## config.mk

```make
export PLATFORM = ihp-sg13g2
export DESIGN_NAME = idli_retire_trace
export DESIGN_NICKNAME = d
export VERILOG_FILES = /design/src/rtl/idli_retire_trace.sv
export SDC_FILE = /design/constraint.sdc
export NUM_CORES = 1
export LEC_CHECK = 0
export BUFFER_PORTS_ARGS = -buffer_cell sg13g2_buf_2
export CORE_ASPECT_RATIO = 1.2
export CORE_MARGIN = 35
export CORE_UTILIZATION = 40
export DETAILED_ROUTE_END_ITERATION = 7
export PLACE_DENSITY_LB_ADDON = 0.3
export SLEW_MARGIN = 20
export SYNTH_ARGS = -nofsm -noshare
export SYNTH_HDL_FRONTEND = slang
export SYNTH_SLANG_ARGS = --single-unit
```

## constraint.sdc

```tcl
create_clock -name gck -period 1.4 [get_ports gck]
set_clock_uncertainty 0.1 [all_clocks]
set_input_delay 0.14 -clock gck [delete_from_list [all_inputs] [get_ports gck]]
set_output_delay 0.14 -clock gck [all_outputs]
set_load 0.05 [all_outputs]
```

## src/rtl/idli_retire_trace.sv

```systemverilog
// idli_retire_trace: retirement trace for the idli core.
// An instruction's register/predicate writes are gathered into an accumulator
// while i_ctr==0; on the last sync slot (i_ctr all ones) a trace record is
// committed into a small FIFO. The FIFO head is presented on registered
// o_trc_* outputs with a valid/ready pop handshake.
// A commit into a full FIFO with no pop is dropped. The drop is counted in
// o_ovf_cnt, and seq still advances so the gap is visible downstream.
// Optional feature macro: IDLI_RETIRE_TRACE_DATA_EN stores i_wr_data per
// entry and presents it on o_trc_data. Without it, o_trc_data is tied to 0.
module idli_retire_trace #(
  parameter int NUM_REGS = 16,
  parameter int DATA_W   = 16,
  parameter int DEPTH    = 8,
  parameter int CTR_W    = 2
) (
  input  logic                        gck,
  input  logic                        rst_n,
  input  logic [CTR_W-1:0]            i_ctr,
  input  logic                        i_run_instr,
  input  logic                        i_skip_instr,
  input  logic                        i_dst_reg_wr,
  input  logic [$clog2(NUM_REGS)-1:0] i_dst_reg,
  input  logic                        i_dst_is_pred,
  input  logic [DATA_W-1:0]           i_wr_data,
  input  logic                        i_pred,
  input  logic                        i_clr,
  output logic                        o_trc_vld,
  input  logic                        i_trc_rdy,
  output logic [NUM_REGS-1:0]         o_trc_mask,
  output logic                        o_trc_pred_wr,
  output logic                        o_trc_pred,
  output logic [DATA_W-1:0]           o_trc_data,
  output logic [15:0]                 o_trc_seq,
  output logic [7:0]                  o_ovf_cnt,
  output logic [$clog2(DEPTH):0]      o_level
);

  localparam int REG_W = $clog2(NUM_REGS);
  localparam int PTR_W = $clog2(DEPTH);
  localparam int LVL_W = PTR_W + 1;
  localparam logic [NUM_REGS-1:0] ONE_MASK  = {{(NUM_REGS-1){1'b0}}, 1'b1};
  localparam logic [LVL_W-1:0]    FULL_LVL  = LVL_W'(DEPTH);
  localparam logic [LVL_W-1:0]    LVL_ONE   = {{(LVL_W-1){1'b0}}, 1'b1};
  localparam logic [PTR_W-1:0]    PTR_ONE   = {{(PTR_W-1){1'b0}}, 1'b1};

  // Accumulator for the instruction currently in flight
  logic [NUM_REGS-1:0] acc_mask;
  logic                acc_pred_wr;
  logic [15:0]         seq;

  // FIFO storage and bookkeeping
  logic [NUM_REGS-1:0] mem_mask    [DEPTH];
  logic                mem_pred_wr [DEPTH];
  logic                mem_pred    [DEPTH];
  logic [15:0]         mem_seq     [DEPTH];
  logic [PTR_W-1:0]    wr_ptr;
  logic [PTR_W-1:0]    rd_ptr;
  logic [LVL_W-1:0]    level;
  logic [7:0]          ovf_cnt;

`ifdef IDLI_RETIRE_TRACE_DATA_EN
  logic [DATA_W-1:0]   mem_data [DEPTH];
  logic [DATA_W-1:0]   head_data;
`else
  wire                 unused_wr_data = ^i_wr_data;
`endif

  // Decoded control
  logic                acc_phase;
  logic                commit;
  logic [NUM_REGS-1:0] mask_set;
  logic                pw_set;
  logic                full;
  logic                empty;
  logic                pop;
  logic                push;
  logic                drop;
  logic [LVL_W-1:0]    level_next;
  logic [LVL_W-1:0]    remain;
  logic [PTR_W-1:0]    rd_adv;

  // Next head record
  logic [NUM_REGS-1:0] head_mask;
  logic                head_pred_wr;
  logic                head_pred;
  logic [15:0]         head_seq;

  // Decode the sync slot, accumulation bits and FIFO handshake for this cycle
  always_comb begin
    acc_phase = (i_ctr == {CTR_W{1'b0}}) && i_run_instr;
    commit    = (i_ctr == {CTR_W{1'b1}}) && i_run_instr;
    if (acc_phase && i_dst_reg_wr && (i_dst_reg != {REG_W{1'b0}})) begin
      mask_set = ONE_MASK << i_dst_reg;
    end else begin
      mask_set = {NUM_REGS{1'b0}};
    end
    pw_set     = acc_phase && i_dst_is_pred;
    full       = (level == FULL_LVL);
    empty      = (level == {LVL_W{1'b0}});
    pop        = !empty && i_trc_rdy;
    push       = commit && (!full || pop);
    drop       = commit && full && !pop;
    remain     = pop ? (level - LVL_ONE) : level;
    level_next = push ? (remain + LVL_ONE) : remain;
    rd_adv     = pop ? (rd_ptr + PTR_ONE) : rd_ptr;
  end

  // Choose what the head register shows after this edge: nothing, the record
  // being committed right now (FIFO otherwise empty), or the stored entry
  always_comb begin
    head_mask    = {NUM_REGS{1'b0}};
    head_pred_wr = 1'b0;
    head_pred    = 1'b0;
    head_seq     = 16'h0000;
`ifdef IDLI_RETIRE_TRACE_DATA_EN
    head_data    = {DATA_W{1'b0}};
`endif
    if (level_next == {LVL_W{1'b0}}) begin
      head_mask = {NUM_REGS{1'b0}};
    end else if (remain == {LVL_W{1'b0}}) begin
      head_mask    = acc_mask;
      head_pred_wr = acc_pred_wr;
      head_pred    = i_pred;
      head_seq     = seq;
`ifdef IDLI_RETIRE_TRACE_DATA_EN
      head_data    = i_wr_data;
`endif
    end else begin
      head_mask    = mem_mask[rd_adv];
      head_pred_wr = mem_pred_wr[rd_adv];
      head_pred    = mem_pred[rd_adv];
      head_seq     = mem_seq[rd_adv];
`ifdef IDLI_RETIRE_TRACE_DATA_EN
      head_data    = mem_data[rd_adv];
`endif
    end
  end

  // Accumulator and sequence number; a commit starts a fresh accumulation
  // that already includes any bits gathered in the commit cycle itself
  always_ff @(posedge gck or negedge rst_n) begin
    if (!rst_n) begin
      acc_mask    <= {NUM_REGS{1'b0}};
      acc_pred_wr <= 1'b0;
      seq         <= 16'h0000;
    end else if (i_clr) begin
      acc_mask    <= {NUM_REGS{1'b0}};
      acc_pred_wr <= 1'b0;
      seq         <= 16'h0000;
    end else if (commit) begin
      acc_mask    <= mask_set;
      acc_pred_wr <= pw_set ? !i_skip_instr : 1'b0;
      seq         <= seq + 16'h0001;
    end else begin
      acc_mask    <= acc_mask | mask_set;
      acc_pred_wr <= pw_set ? !i_skip_instr : acc_pred_wr;
      seq         <= seq;
    end
  end

  // FIFO pointers, occupancy and saturating overflow counter
  always_ff @(posedge gck or negedge rst_n) begin
    if (!rst_n) begin
      wr_ptr  <= {PTR_W{1'b0}};
      rd_ptr  <= {PTR_W{1'b0}};
      level   <= {LVL_W{1'b0}};
      ovf_cnt <= 8'h00;
    end else if (i_clr) begin
      wr_ptr  <= {PTR_W{1'b0}};
      rd_ptr  <= {PTR_W{1'b0}};
      level   <= {LVL_W{1'b0}};
      ovf_cnt <= 8'h00;
    end else begin
      wr_ptr  <= push ? (wr_ptr + PTR_ONE) : wr_ptr;
      rd_ptr  <= rd_adv;
      level   <= level_next;
      if (drop && (ovf_cnt != 8'hFF)) begin
        ovf_cnt <= ovf_cnt + 8'h01;
      end else begin
        ovf_cnt <= ovf_cnt;
      end
    end
  end

  // Entry storage; contents beyond the occupancy are don't-care
  always_ff @(posedge gck) begin
    if (push && !i_clr) begin
      mem_mask[wr_ptr]    <= acc_mask;
      mem_pred_wr[wr_ptr] <= acc_pred_wr;
      mem_pred[wr_ptr]    <= i_pred;
      mem_seq[wr_ptr]     <= seq;
`ifdef IDLI_RETIRE_TRACE_DATA_EN
      mem_data[wr_ptr]    <= i_wr_data;
`endif
    end else begin
      mem_seq[wr_ptr]     <= mem_seq[wr_ptr];
    end
  end

  // Registered head record and handshake outputs
  always_ff @(posedge gck or negedge rst_n) begin
    if (!rst_n) begin
      o_trc_vld     <= 1'b0;
      o_trc_mask    <= {NUM_REGS{1'b0}};
      o_trc_pred_wr <= 1'b0;
      o_trc_pred    <= 1'b0;
      o_trc_seq     <= 16'h0000;
    end else if (i_clr) begin
      o_trc_vld     <= 1'b0;
      o_trc_mask    <= {NUM_REGS{1'b0}};
      o_trc_pred_wr <= 1'b0;
      o_trc_pred    <= 1'b0;
      o_trc_seq     <= 16'h0000;
    end else begin
      o_trc_vld     <= (level_next != {LVL_W{1'b0}});
      o_trc_mask    <= head_mask;
      o_trc_pred_wr <= head_pred_wr;
      o_trc_pred    <= head_pred;
      o_trc_seq     <= head_seq;
    end
  end

`ifdef IDLI_RETIRE_TRACE_DATA_EN
  // Registered head data
  always_ff @(posedge gck or negedge rst_n) begin
    if (!rst_n) begin
      o_trc_data <= {DATA_W{1'b0}};
    end else if (i_clr) begin
      o_trc_data <= {DATA_W{1'b0}};
    end else begin
      o_trc_data <= head_data;
    end
  end
`else
  assign o_trc_data = {DATA_W{1'b0}};
`endif

  assign o_level   = level;
  assign o_ovf_cnt = ovf_cnt;

endmodule
```

## ihp-sg13g2_excerpts/config.mk

```make
# From ihp-sg13g2/config.mk (excerpt)
# A value set with ?= is a default, which the design's own settings replace.
export DONT_USE_CELLS += \
sg13g2_lgcp_1 \
sg13g2_sighold \
sg13g2_slgcp_1 \
sg13g2_dfrbp_2
export MIN_ROUTING_LAYER    ?= Metal2
export MAX_ROUTING_LAYER    ?= Metal5
```

## ihp-sg13g2_excerpts/tech.lef

```lef
# From ihp-sg13g2/lef/sg13g2_tech.lef (excerpt)
LAYER Metal1
  TYPE ROUTING ;
  DIRECTION HORIZONTAL ;
  PITCH 0.42 ;
  WIDTH 0.16 ;
END Metal1
LAYER Metal2
  TYPE ROUTING ;
  DIRECTION VERTICAL ;
  PITCH 0.48 ;
  WIDTH 0.20 ;
END Metal2
LAYER Metal3
  TYPE ROUTING ;
  DIRECTION HORIZONTAL ;
  PITCH 0.42 ;
  WIDTH 0.20 ;
END Metal3
LAYER Metal4
  TYPE ROUTING ;
  DIRECTION VERTICAL ;
  PITCH 0.48 ;
  WIDTH 0.20 ;
END Metal4
LAYER Metal5
  TYPE ROUTING ;
  DIRECTION HORIZONTAL ;
  PITCH 0.42 ;
  WIDTH 0.20 ;
END Metal5
# From ihp-sg13g2/lef/sg13g2_stdcell.lef (excerpt)
SITE CoreSite
  CLASS CORE ;
  SIZE 0.48 BY 3.78 ;
END CoreSite
```

## ihp-sg13g2_excerpts/setRC.tcl

```tcl
# From ihp-sg13g2/setRC.tcl (excerpt)
# Resistance in kohm and capacitance in pF, per um of wire. Final timing uses extracted values instead.
set_layer_rc -layer Metal2 -resistance 2.53519E-03 -capacitance 1.69121E-04
set_layer_rc -layer Metal3 -resistance 1.54329E-03 -capacitance 1.82832E-04
set_layer_rc -layer Metal4 -resistance 6.31424E-04 -capacitance 1.66454E-04
set_layer_rc -layer Metal5 -resistance 6.84051E-04 -capacitance 8.57431E-05
set_wire_rc -signal -resistance 2.07259E-03 -capacitance 1.73072E-04
set_wire_rc -clock -resistance 2.48603E-03 -capacitance 1.44812E-04
```

## ihp-sg13g2_excerpts/cells.lib

```liberty
/* An excerpt, not the whole library; the values are those that the flow read. It holds, for a
   selection of cell families, the type with the most instances after synthesis of run 1. It also
   covers part of the worst setup path after synthesis of run 1. Delay tables are given for some
   arcs of that path. Where several tables fit an arc's edges, the slowest sets its delay; tables
   that set no delay on this path are left out. Other cells, attributes and tables are omitted. */
/* ihp-sg13g2/lib/sg13g2_stdcell_typ_1p20V_25C.lib */
library (sg13g2_stdcell_typ_1p20V_25C) {
  delay_model : table_lookup;
  capacitive_load_unit (1,pf);
  leakage_power_unit : "1pW";
  time_unit : "1ns";
  voltage_unit : "1V";
  input_threshold_pct_fall : 50;
  input_threshold_pct_rise : 50;
  nom_temperature : 25;
  nom_voltage : 1.2;
  output_threshold_pct_fall : 50;
  output_threshold_pct_rise : 50;
  slew_lower_threshold_pct_fall : 20;
  slew_lower_threshold_pct_rise : 20;
  slew_upper_threshold_pct_fall : 80;
  slew_upper_threshold_pct_rise : 80;
  operating_conditions (sg13g2_stdcell_typ_1p20V_25C) {
    process : 1;
    temperature : 25;
    voltage : 1.2;
  }
  lu_table_template (TIMING_DELAY_7x7ds1) {
    variable_1 : input_net_transition;
    variable_2 : total_output_net_capacitance;
  }
  cell (sg13g2_a221oi_1) {
    area : 14.5152;
    pin (Y) {
      direction : "output";
      function : "!((A1*A2)+(B1*B2)+C1)";
      max_capacitance : 0.3;
      timing () {
        related_pin : "A2";
        timing_sense : negative_unate;
        timing_type : combinational;
        when : "(A1 * B1 * !B2 * !C1)";
        cell_rise (TIMING_DELAY_7x7ds1) {
          index_1 ("0.0186, 0.0966, 0.174, 0.3294, 0.6408, 1.263, 2.5074");
          index_2 ("0.001, 0.0234, 0.039, 0.0648, 0.108, 0.18, 0.3");
          values ( \
            "0.118621, 0.318279, 0.455509, 0.682144, 1.06126, 1.69295, 2.74547", \
            "0.148888, 0.349803, 0.48724, 0.714417, 1.09371, 1.72585, 2.77782", \
            "0.16945, 0.373222, 0.510878, 0.738071, 1.11769, 1.74922, 2.80309", \
            "0.200227, 0.415539, 0.554807, 0.782205, 1.16219, 1.79458, 2.84683", \
            "0.241427, 0.486626, 0.633852, 0.867223, 1.24912, 1.88153, 2.93511", \
            "0.2868, 0.592015, 0.759565, 1.01333, 1.41199, 2.05194, 3.10514", \
            "0.339234, 0.742133, 0.949066, 1.24206, 1.68704, 2.36914, 3.44898" \
          );
        }
      }
    }
    pin (A1) {
      direction : "input";
      capacitance : 0.00296655;
    }
    pin (A2) {
      direction : "input";
      capacitance : 0.00300247;
    }
    pin (B1) {
      direction : "input";
      capacitance : 0.00292453;
    }
    pin (B2) {
      direction : "input";
      capacitance : 0.00302059;
    }
    pin (C1) {
      direction : "input";
      capacitance : 0.0028559;
    }
  }
  cell (sg13g2_dfrbpq_1) {
    area : 48.9888;
    cell_leakage_power : 510.516;
    pin (Q) {
      direction : "output";
      function : "IQ";
      max_capacitance : 0.3;
    }
    pin (CLK) {
      direction : "input";
      capacitance : 0.00276968;
    }
    pin (D) {
      direction : "input";
      capacitance : 0.00141962;
    }
    pin (RESET_B) {
      direction : "input";
      capacitance : 0.00508666;
    }
    ff (IQ,IQN) {
      clear : "RESET_B'";
      clocked_on : "CLK";
      next_state : "D";
    }
  }
  cell (sg13g2_mux2_1) {
    area : 18.144;
    cell_leakage_power : 246.339;
    pin (X) {
      direction : "output";
      function : "(!S*A0)+(S*A1)";
      max_capacitance : 0.3;
    }
    pin (A0) {
      direction : "input";
      capacitance : 0.00278055;
    }
    pin (A1) {
      direction : "input";
      capacitance : 0.00288461;
    }
    pin (S) {
      direction : "input";
      capacitance : 0.00505031;
    }
  }
  cell (sg13g2_nand3_1) {
    area : 9.072;
    cell_leakage_power : 87.1848;
    pin (Y) {
      direction : "output";
      function : "!(A*B*C)";
      max_capacitance : 0.3;
    }
    pin (A) {
      direction : "input";
      capacitance : 0.00287977;
    }
    pin (B) {
      direction : "input";
      capacitance : 0.00300949;
    }
    pin (C) {
      direction : "input";
      capacitance : 0.00297917;
    }
  }
  cell (sg13g2_nor4_2) {
    area : 21.7728;
    pin (Y) {
      direction : "output";
      function : "!(A+B+C+D)";
      max_capacitance : 0.6;
      timing () {
        related_pin : "A";
        timing_sense : negative_unate;
        timing_type : combinational;
        cell_fall (TIMING_DELAY_7x7ds1) {
          index_1 ("0.0186, 0.0966, 0.174, 0.3294, 0.6408, 1.263, 2.5074");
          index_2 ("0.001, 0.0468, 0.078, 0.1296, 0.216, 0.36, 0.6");
          values ( \
            "0.0276348, 0.0841821, 0.119933, 0.178039, 0.274586, 0.434261, 0.699505", \
            "0.0613894, 0.131976, 0.169461, 0.228085, 0.324354, 0.483883, 0.749397", \
            "0.0820734, 0.169756, 0.212459, 0.275245, 0.373392, 0.533083, 0.798394", \
            "0.110979, 0.227688, 0.280856, 0.355988, 0.464765, 0.630026, 0.895643", \
            "0.150344, 0.312697, 0.384723, 0.481755, 0.616349, 0.806637, 1.08903", \
            "0.200341, 0.432484, 0.533679, 0.667275, 0.848355, 1.08963, 1.42595", \
            "0.258762, 0.586112, 0.73446, 0.92792, 1.17827, 1.51201, 1.94959" \
          );
        }
      }
    }
    pin (A) {
      direction : "input";
      capacitance : 0.00575888;
    }
    pin (B) {
      direction : "input";
      capacitance : 0.00571716;
    }
    pin (C) {
      direction : "input";
      capacitance : 0.00567206;
    }
    pin (D) {
      direction : "input";
      capacitance : 0.00553397;
    }
  }
}
```

# Cells and area after synthesis of run 1, for the excerpt's cell types
synth_cells_by_type:
  columns: ["cell", "count", "total_area_um2"]
  rows:
  - ["mux2_1", 366, 6640.7]
  - ["dfrbpq_1", 358, 17538.0]
  - ["nand3_1", 117, 1061.4]
  - ["a221oi_1", 69, 1001.5]
  - ["nor4_2", 34, 740.3]
  - ["other types (27)", 822, 9587.3]
  - ["total", 1766, 36569.2]

# Cell delays on the worst setup path before layout of run 1
# OpenSTA, ideal clock, no wires.
synth_launch:
  kind: "reg-to-reg"
  launch_clk_at_ns: 0.0000
synth_arcs:
  columns: ["cell", "pins", "edge_in_out", "input_slew_ns", "load_cap_pF", "arc_delay_ns"]
  rows:
  - ["dfrbpq_1", "CLK to Q", "rise to fall", 0.0000, 0.0668, 0.2962]
  - ["buf_16", "A to X", "fall to fall", 0.2079, 0.0259, 0.1372]
  - ["or4_1", "A to X", "fall to fall", 0.0289, 0.0084, 0.2186]
  - ["buf_8", "A to X", "fall to fall", 0.0612, 0.0423, 0.0980]
  - ["buf_16", "A to X", "fall to fall", 0.0326, 0.1343, 0.0936]
  - ["buf_8", "A to X", "fall to fall", 0.0411, 0.0295, 0.0839]
  - ["a221oi_1", "A2 to Y", "fall to rise", 0.0273, 0.0057, 0.1639]
  - ["nor4_2", "A to Y", "rise to fall", 0.1406, 0.0058, 0.0816]
  - ["nand3_1", "B to Y", "fall to rise", 0.0526, 0.0026, 0.0464]
  - ["and4_1", "D to X", "rise to rise", 0.0403, 0.0014, 0.1490]
synth_path_end:
  t_arrival_ns: 1.3683
  required_ns: 1.1800
  path_slack_ns: -0.1883

==> impl_metrics.csv, run 1 <==
group,metric,value,unit
outcome,status,"complete, but fails checks",
outcome,violations,"setup timing",
timing,drv_fanout,0,
logic_synthesis,muxShareOfSynthArea,0.186,
hold_path,hp-class,"input pin to flip-flop",
die,core,89600,sq um
die,io_pins,94,
logic_synthesis,synth.top_cell.area_share,0.480,
finish,design_area,45600,sq um
die,fp.dieH,401,um
power,comb_power_share,0.046,
placement,preCtsSetupSlack,-249,ps
routing,first_iter_violations,802,
critical_path,crit_buf_inv,5,
global_routing,grt_pass1_wl,119,mm
global_routing,gr-usage-metal3,0.112,
power,p_total,24.1,mW
clocking,cts_inserted_buffers,54,
finish,register_area,17500,sq um
critical_path,cp_slowest_stage_delay,220,ps
global_routing,use_metal4,0.00136,
critical_path,cp_slowest_cell,"or4_1",
logic_synthesis,syn_inst,1766,
critical_path,cp.required,1470,ps
critical_path,critical_path_class,"flip-flop to flip-flop",
global_routing,grt_max_degree,9,
timing,fin_crit_sh,1.12,
power,switchingPower,3.76,mW
timing,period_minus_slack,1570,ps
finish,final_nets,2434,
power,intPower,20.3,mW
timing,slew-limit-headroom,0.894,
critical_path,rrSetupSlack,-170,ps
finish,n_antenna_cell,0,
die,std_cell_rows,86,
timing,rsz0062_at_grt,"yes",
logic_synthesis,seq_area_frac_synth,0.480,
placement,place_area,40500,sq um
logic_synthesis,synth-compound-area-share,0.0524,
critical_path,reg2reg_to,"o_trc_seq[2]",
routing,drc,0,
critical_path,reg2reg_from,"o_level[2]",
logic_synthesis,synthSimpleGateAreaFrac,0.164,
critical_path,cp.depth,10,
finish,drive_above_1_share,0.183,
hold_path,min-delay-start,"i_dst_reg[3]",
logic_synthesis,ys_warn_count,1,
die,die_w,346,um
placement,gp_congestion,0.493,
placement,numPortBuffers,61,
logic_synthesis,yosysTopAreaCell,"dfrbpq_1",
logic_synthesis,syn_avg_cell_area,20.7,sq um
critical_path,rr_worst_depth,10,
power,switching_share,0.156,
global_routing,top_usage_layer,"Metal2",
timing,timing.fmax,637,MHz
critical_path,crit_path_start_kind,"flip-flop",
clocking,tritoncts,"built",
routing,wl,79.2,mm
global_routing,grt_pass1_vias,15700,
logic_synthesis,netlist_area,36600,sq um
clocking,cts_sinks,358,
flow_run,maxCapViolCount,0,
power,leakage,3120,nW
critical_path,end_kind,"flip-flop",
routing,firstDrtPassIters,5,
global_routing,antenna_found_initial,0,
logic_synthesis,yosysUniqueCellTypes,32,
critical_path,endpoint,"o_trc_seq[2]",
critical_path,crit_path_max_fanout,5,
timing,slew_violations,0,
power,power.density,528,nW/um^2
die,n_tap_cell,0,
power,pwr-share-clk,0.375,
power,p_seq_frac,0.579,
die,dieArea,139000,sq um
routing,ant_nets,0,
die,start_util,0.408,
global_routing,grtUsagemetal2,0.186,
clocking,clockBufferDepth,3,
critical_path,path_cells,"or4_1 -> buf_8 -> buf_16 -> buf_16 -> buf_2 -> buf_2 -> and4_1 -> nor4_2 -> nand3_1 -> and4_1",
global_routing,grtUsageTotal,0.0728,
clocking,path_clk_slew,20,ps
routing,vias_per_cell,6.32,
critical_path,crit_path_start,"o_level[2]",
logic_synthesis,ys.flop_type,"dfrbpq_1",
placement,dp_cells,2296,
global_routing,grt_overflow,0,
finish,multi_input_area,15200,sq um
logic_synthesis,ys_top_cells_by_area,"dfrbpq_1 (48%), mux2_1 (18%), buf_8 (4.0%), and4_1 (3.7%), nand3_1 (2.9%)",
critical_path,critPathTopFamily,"simple AND/OR/NAND/NOR gates",
finish,nFillCells,4823,
clocking,cts_root_buf,"buf_16",
finish,stdcell_count,2405,
timing,setup_viol,223,
clocking,htree_levels,3,
placement,dp_hpwl,59.5,mm
critical_path,cp.arrival,1640,ps
logic_synthesis,synth_seq_cells,358,
timing,fin_ws,-170,ps
logic_synthesis,synth_comb_area_leader,"multiplexers",
logic_synthesis,synth-xor-area-share,0.0107,
timing,hold_viol_final,0,
routing,via_count,15200,
finish,area_delta_synth_final,24.8,%
clocking,clkLatencyLatePin,290,ps
timing,tightest_slew,265,ps
power,vdd_drop_max,7.78,mV
routing,routedWlPerCell,32.9,um
## how the worst min path moves through the flow
stage | to | slack [ps] | depth (start not counted)
floorplan | acc_mask[0] | 140 | 0
detailed placement | acc_mask[7] | 200 | 2
CTS | acc_mask[2] | 3 | 4
global route | acc_mask[1] | 20 | 4
global placement | acc_mask[2] | 190 | 2
finish | acc_mask[3] | 50 | 4
## power groups by stage
stage	logic [mW]	clock network, mW	registers (mW)
3_5_place_dp	0.901	0	14.1
2_1_floorplan	0.587	0	14.1
6_report	1.11	9.03	14.0
5_1_grt	1.20	9.47	14.0
4_1_cts	1.04	9.10	14.0
3_3_place_gp	0.884	0	14.1
## cells in the mapped netlist, types with 15 or more instances
cell      instances
buf_1            89
nor4_2           34
nor2_1           57
nor3_1           15
mux2_1          366
a221oi_1         69
nand3_1         117
and4_1           92
nand4_1          41
buf_2            44
nand2_1          85
buf_8            62
buf_16           21
dfrbpq_1        358
nand2b_1         75
a21oi_1          28
xnor2_1          19
buf_4            17
o21ai_1          73
inv_1            38
## per-layer routing
metal   wire [um]  up-vias
Metal1          -     7656
Metal2      42400     7071
Metal3      33800      470
Metal4       3070        2
Metal5          1        -
## cells in the final DEF (no fill, tap or decap), types with 69 or more instances in the layout
cell type  Yosys  routed
dfrbpq_1     358     353
buf_2         44     128
nand2_1       85      82
buf_1         89     219
and4_1        92      90
a221oi_1      69      69
tiehi          1     272
mux2_1       366     366
nand3_1      117     117
nand2b_1      75      74
o21ai_1       73      73
buf_8         62      93
buf_16        21     115
## worst reg2reg max path: stages (launching register included)
cell,delay (ps)
dfrbpq_2,180
or4_1,220
buf_8,110
buf_16,90
buf_16,80
buf_2,80
buf_2,80
and4_1,90
nor4_2,180
nand3_1,130
and4_1,120
## registers in the layout, summed over array words and instances (netlist names), 4 cells and up
register,flops
o_level,4
mem_seq,128
mem_pred_wr,8
acc_mask,16
o_trc_seq,16
mem_pred,8
o_trc_mask,16
seq,16
o_ovf_cnt,8
mem_mask,128
## area by class of cell
cell class,instances,area share
Multi-Input combinational cell,1135,0.333
Sequential cell,358,0.385
Clock inverter,1,0.000159
Timing Repair Buffer,528,0.176
Tie cell,288,0.0458
Clock buffer,57,0.0567
Inverter,38,0.00453
## cell families (layout without fill, tap and decap cells)
family,count (synthesis),after routing
xor+xnor,27,27
flops,358,358
simple gates,564,564
other cells,2,288
mux,374,374
buf+inv,271,624
compound gates,170,170
## repair_timing
action                                 4_1_cts  5_1_grt
endpoints found under the hold margin        4        0
setup endpoints to repair                  268      314
setup buffers                               37       20
hold buffers                                 3        0
pin swaps                                   89       61
gates resized for setup                    155       35
gates cloned                                 0        0
## stage by stage
| step | hold WS, ps | utilization | setup TNS [ps] |
|---|---|---|---|
| 2_1_floorplan | 137 | - | -2500 |
| 3_3_place_gp | 188 | 0.452 | -15770 |
| 3_5_place_dp | 198 | 0.453 | -20530 |
| 4_1_cts | 3.30 | 0.505 | -10960 |
| 5_1_grt | 18.8 | 0.509 | -34180 |
| 6_report | 50.7 | 0.509 | -9290 |
Power figures use the tool's default switching activity.
==> run 2: changes to the inputs <==
--- a/config.mk
+++ b/config.mk
@@ -11,6 +11,7 @@
 export CORE_UTILIZATION = 40
 export DETAILED_ROUTE_END_ITERATION = 7
 export PLACE_DENSITY_LB_ADDON = 0.3
+export SETUP_SLACK_MARGIN = 0.1
 export SLEW_MARGIN = 20
 export SYNTH_ARGS = -nofsm -noshare
 export SYNTH_HDL_FRONTEND = slang
==> run 2 against run 1 <==
Effect of this change: the run still ends with setup timing unresolved; sequential share of layout area grew 1.0 points; largest power group unchanged; first-iteration DRC count increased by 11%; power is 0.63% lower; critical path depth fell by 2; register-to-register slack better by 50 ps; non-clock buffer count is 39 lower; utilization fell by 1.3 points; clock power barely moved; maximum frequency grew 3.4%.
==> impl_metrics.csv, run 2 (synthesis gave the netlist of run 1 again) <==
group,metric,value,unit
outcome,status,"complete, but fails checks",
outcome,violations,"setup timing",
clocking,cts_root_buf,"buf_16",
finish,n_antenna_cell,0,
placement,dp_hpwl,58.9,mm
routing,wl,77.4,mm
critical_path,rr_worst_depth,8,
global_routing,grt_pass1_wl,116,mm
critical_path,rrSetupSlack,-120,ps
global_routing,grtUsageTotal,0.0710,
critical_path,cp_slowest_stage_delay,230,ps
clocking,cts_inserted_buffers,54,
power,p_total,24.0,mW
critical_path,critical_path_class,"flip-flop to flip-flop",
die,fp.dieH,401,um
placement,place_area,40600,sq um
clocking,cts_sinks,358,
hold_path,hp-class,"input pin to async pin",
die,core,89600,sq um
die,dieArea,139000,sq um
routing,via_count,14900,
critical_path,crit_path_max_fanout,7,
placement,preCtsSetupSlack,-219,ps
timing,fin_crit_sh,1.08,
finish,final_cell_mix,"mux2_1 (366), dfrbpq_1 (351), tiehi (272), buf_1 (192), buf_2 (118)",
finish,reg_top3,"mem_mask x128, mem_seq x128",
die,std_cell_rows,86,
timing,fin_ws,-117,ps
timing,tightest_slew,448,ps
global_routing,grt_pass1_vias,15300,
routing,ant_nets,0,
timing,hold_viol_final,0,
power,leakage,3160,nW
die,n_tap_cell,0,
die,die_w,346,um
critical_path,cp.arrival,1580,ps
placement,gp_congestion,0.494,
flow_run,maxCapViolCount,0,
finish,design_area,44400,sq um
timing,setup_viol,92,
routing,routedWlPerCell,32.7,um
finish,area_delta_synth_final,21.5,%
global_routing,grt_overflow,0,
finish,nFillCells,4895,
critical_path,crit_path_start_kind,"flip-flop",
die,start_util,0.408,
critical_path,end_kind,"flip-flop",
clocking,clockBufferDepth,3,
critical_path,cp.required,1460,ps
global_routing,antenna_found_initial,0,
power,vdd_drop_max,7.13,mV
routing,first_iter_violations,892,
timing,timing.fmax,659,MHz
clocking,clkLatencyLatePin,280,ps
power,power.density,539,nW/um^2
clocking,tritoncts,"built",
clocking,htree_levels,3,
critical_path,reg2reg_to,"o_trc_mask[6]",
routing,drc,0,
timing,slew-limit-headroom,0.821,
routing,firstDrtPassIters,5,
critical_path,cp_slowest_cell,"nor4_2",
finish,drive_above_1_share,0.178,
die,io_pins,94,
critical_path,reg2reg_from,"o_level[0]",
timing,drv_fanout,0,
timing,slew_violations,0,
placement,numPortBuffers,61,
timing,period_minus_slack,1520,ps
finish,final_nets,2395,
finish,mostFrequentLayoutCell,"mux2_1",
timing,rsz0062_at_grt,"yes",
global_routing,grt_max_degree,9,
critical_path,path_cells,"or4_1 -> buf_8 -> buf_4 -> buf_4 -> and4_1 -> nor4_2 -> nand4_1 -> and4_1",
clocking,path_clk_slew,30,ps
routing,vias_per_cell,6.32,
==> run 2: layer usage <==
metal / track usage / part of all wire / wire length (um) / vias to the layer above
Metal3: 0.108 / 0.42 / 32600 / 372
Metal5: 0 / 0.00014 / 11 / -
Metal1: - / - / - / 7585
Metal2: 0.182 / 0.54 / 42100 / 6981
Metal4: 0.00308 / 0.034 / 2650 / 4
==> run 2: metrics by stage <==
| step | std cells | hold WS, ps | utilization | setup TNS [ps] |
|---|---|---|---|---|
| floorplan | 2052 | 137 | - | -2500 |
| global placement | 2267 | 185 | 0.453 | -9720 |
| detailed placement | 2268 | 190 | 0.453 | -12860 |
| CTS | 2359 | 36.3 | 0.495 | -4450 |
| global route | 2366 | 44.7 | 0.496 | -17270 |
| finish | 2366 | 59.3 | 0.496 | -3640 |
==> run 2: cell type report <==
type / instances / area, sq um / area share
timing repair buffer: 489 / 6850 / 0.154
tie: 288 / 2090 / 0.0470
sequential: 358 / 17600 / 0.395
clock buffer: 57 / 2590 / 0.0582
multi-input combinational: 1135 / 15200 / 0.341
clock inverter: 1 / 7.26 / 0.000163
inverter: 38 / 207 / 0.00465
==> run 2: how the worst max path moves through the flow <==
| stage | start | end | slack [ps] | cells after the start |
|---|---|---|---|---|
| 5_1_grt | o_level[3] | o_trc_seq[9] | -200 | 9 |
| 2_1_floorplan | o_level[3] | o_trc_mask[12] | -80 | 9 |
| 3_3_place_gp | o_level[1] | o_trc_seq[8] | -130 | 9 |
| 3_5_place_dp | o_level[1] | o_trc_seq[4] | -220 | 8 |
| 4_1_cts | o_level[0] | o_trc_seq[14] | -130 | 9 |
| 6_report | o_level[0] | o_trc_mask[6] | -120 | 8 |
==> run 2: where the power goes <==
group | total, mW | switching [mW] | internal (mW)
Combinational | 0.981 | 0.600 | 0.380
Sequential | 14.0 | 0.0269 | 13.9
Clock | 9.01 | 3.09 | 5.92
==> run 2: worst max-delay path: cells and delay by family (launching register included) <==
family,cells,cell delay [ps]
simple gates,5,820
buf+inv,3,290
flops,1,180
==> run 2: timing repair <==
item | CTS | global route
setup buffers | 26 | 7
gates cloned | 0 | 0
pin swaps | 26 | 24
hold buffers | 7 | 0
setup endpoints to repair | 302 | 309
gates resized for setup | 77 | 11
endpoints found under the hold margin | 7 | 0
==> run 3: changes to the inputs <==
--- a/config.mk
+++ b/config.mk
@@ -10,7 +10,6 @@
 export CORE_MARGIN = 35
 export CORE_UTILIZATION = 40
 export DETAILED_ROUTE_END_ITERATION = 7
-export PLACE_DENSITY_LB_ADDON = 0.3
 export SETUP_SLACK_MARGIN = 0.1
 export SLEW_MARGIN = 20
 export SYNTH_ARGS = -nofsm -noshare
==> run 3 against run 2 <==
Effect of this change: the flow still finishes with violations (setup timing); utilization increased by 1.4 points; power increased by 0.22%; non-clock buffer count increased by 27; die area unchanged; global-route usage increased by 0.059 points; critical endpoint is now o_trc_pred_wr; critical path depth increased by 1; routed wire length increased by 0.79%; cell area increased by 2.8%; worst hold slack improved by 1.7 ps; highest routed layer unchanged; maximum frequency decreased by 5.5%; first-iteration DRC count decreased by 9.6%.
==> impl_metrics.csv, run 3 (synthesis gave the netlist of run 1 again) <==
group,metric,value,unit
outcome,status,"complete, but fails checks",
outcome,violations,"setup timing",
routing,firstDrtPassIters,5,
timing,hold_ws,61.0,ps
critical_path,cp.arrival,1660,ps
die,fp.dieH,401,um
routing,routedWlPerCell,32.6,um
global_routing,gr-usage-metal3,0.106,
clocking,cts_inserted_buffers,54,
die,start_util,0.408,
global_routing,grt_pass1_wl,117,mm
timing,timing.fmax,622,MHz
finish,stdcell_count,2393,
die,n_tap_cell,0,
finish,multi_input_area,15200,sq um
critical_path,critical_path_class,"flip-flop to flip-flop",
critical_path,crit_buf_inv,4,
clocking,htree_levels,3,
die,core,89600,sq um
clocking,clkLatencyLatePin,280,ps
global_routing,use_metal4,0.00145,
placement,numPortBuffers,61,
global_routing,grt_max_degree,9,
timing,tightest_slew,295,ps
finish,reg_top3,"mem_mask x128, mem_seq x128",
timing,slew_violations,0,
finish,design_area,45700,sq um
global_routing,antenna_found_initial,0,
placement,dp_hpwl,58.1,mm
critical_path,end_kind,"flip-flop",
hold_path,hp-class,"input pin to flip-flop",
routing,ant_nets,0,
finish,n_antenna_cell,0,
clocking,cts_sinks,358,
finish,nFillCells,4774,
power,leakage,3120,nW
routing,first_iter_violations,806,
timing,hold_viol_final,0,
die,io_pins,94,
power,vdd_drop_max,8.54,mV
finish,final_nets,2422,
finish,area_delta_synth_final,25.0,%
clocking,clockBufferDepth,3,
critical_path,crit_path_max_fanout,7,
clocking,cts_root_buf,"buf_16",
die,dieArea,139000,sq um
finish,fin_util,0.510,
critical_path,crit_path_start_kind,"flip-flop",
global_routing,grtUsageTotal,0.0716,
clocking,path_clk_slew,30,ps
critical_path,cp.required,1450,ps
critical_path,critPathTopFamily,"simple AND/OR/NAND/NOR gates",
placement,gp_congestion,0.483,
timing,fin_ws,-206,ps
die,die_w,346,um
routing,wl,78.0,mm
global_routing,grt_pass1_vias,15600,
global_routing,grt_overflow,0,
global_routing,grtUsagemetal2,0.188,
power,power.density,525,nW/um^2
critical_path,cp_slowest_cell,"or4_1",
timing,period_minus_slack,1610,ps
timing,drv_fanout,0,
die,std_cell_rows,86,
placement,place_area,40500,sq um
finish,register_area,17600,sq um
placement,dp_cells,2275,
timing,setup_viol,313,
global_routing,top_usage_layer,"Metal2",
clocking,tritoncts,"built",
routing,vias_per_cell,6.34,
finish,final_cell_mix,"mux2_1 (366), dfrbpq_1 (351), tiehi (272), buf_1 (194)",
timing,fin_crit_sh,1.15,
routing,drc,0,
finish,drive_above_1_share,0.193,
critical_path,cp_slowest_stage_delay,220,ps
timing,rsz0062_at_grt,"yes",
finish,mostFrequentLayoutCell,"mux2_1",
flow_run,maxCapViolCount,0,
critical_path,path_cells,"or4_1 -> buf_8 -> buf_16 -> buf_4 -> buf_1 -> a221oi_1 -> nor4_2 -> nand3_1 -> and4_2",
routing,via_count,15200,
placement,preCtsSetupSlack,-253,ps
timing,slew-limit-headroom,0.882,
## run 3: final cells by class
type	instances	share of cell area
Inverter	38	0.00453
Multi-Input combinational cell	1135	0.333
Clock inverter	1	0.000159
Timing Repair Buffer	516	0.176
Sequential cell	358	0.384
Clock buffer	57	0.0566
Tie cell	288	0.0457
## run 3: worst paths after layout
| kind | startpoint | endpoint | slack (ps) | cells after the start |
|---|---|---|---|---|
| max | o_level[0] | o_trc_pred_wr | -210 | 9 |
| min | i_dst_reg[2] | acc_mask[1] | 60 | 4 |
| max reg2reg | o_level[0] | o_trc_pred_wr | -210 | 9 |
| min reg2reg | acc_mask[0] | acc_mask[0] | 190 | 2 |
| max in group asynchronous | rst_n | acc_mask[5] | 690 | 3 |
| min in group asynchronous | rst_n | o_trc_vld | 80 | 2 |
## run 3: worst min-delay path: cells and delay by family
kind            cells  cell delay [ps]
simple gates        2              100
compound gates      1               90
buf+inv             1               70
## run 3: metal layers
metal,routed length [um],vias up
Metal5,21,-
Metal4,2860,2
Metal3,31900,430
Metal2,43200,7081
Metal1,-,7650
## run 3: report_power, final
part / switching [mW] / internal, mW
Sequential: 0.0255 / 13.9
Combinational: 0.613 / 0.441
Clock: 3.07 / 5.92
## run 3: metrics by stage
stage	TNS, ps	power (mW)
floorplan	-2500	14.7
global placement	-4330	14.9
detailed placement	-9320	15.0
CTS	-9040	24.0
global route	-54330	24.5
finish	-25820	24.0
## run 3: timing repair
item	in CTS	in global routing
gates resized for setup	138	87
endpoints found under the hold margin	4	0
hold buffers	5	0
setup buffers	32	23
setup endpoints to repair	308	327
pin swaps	49	81
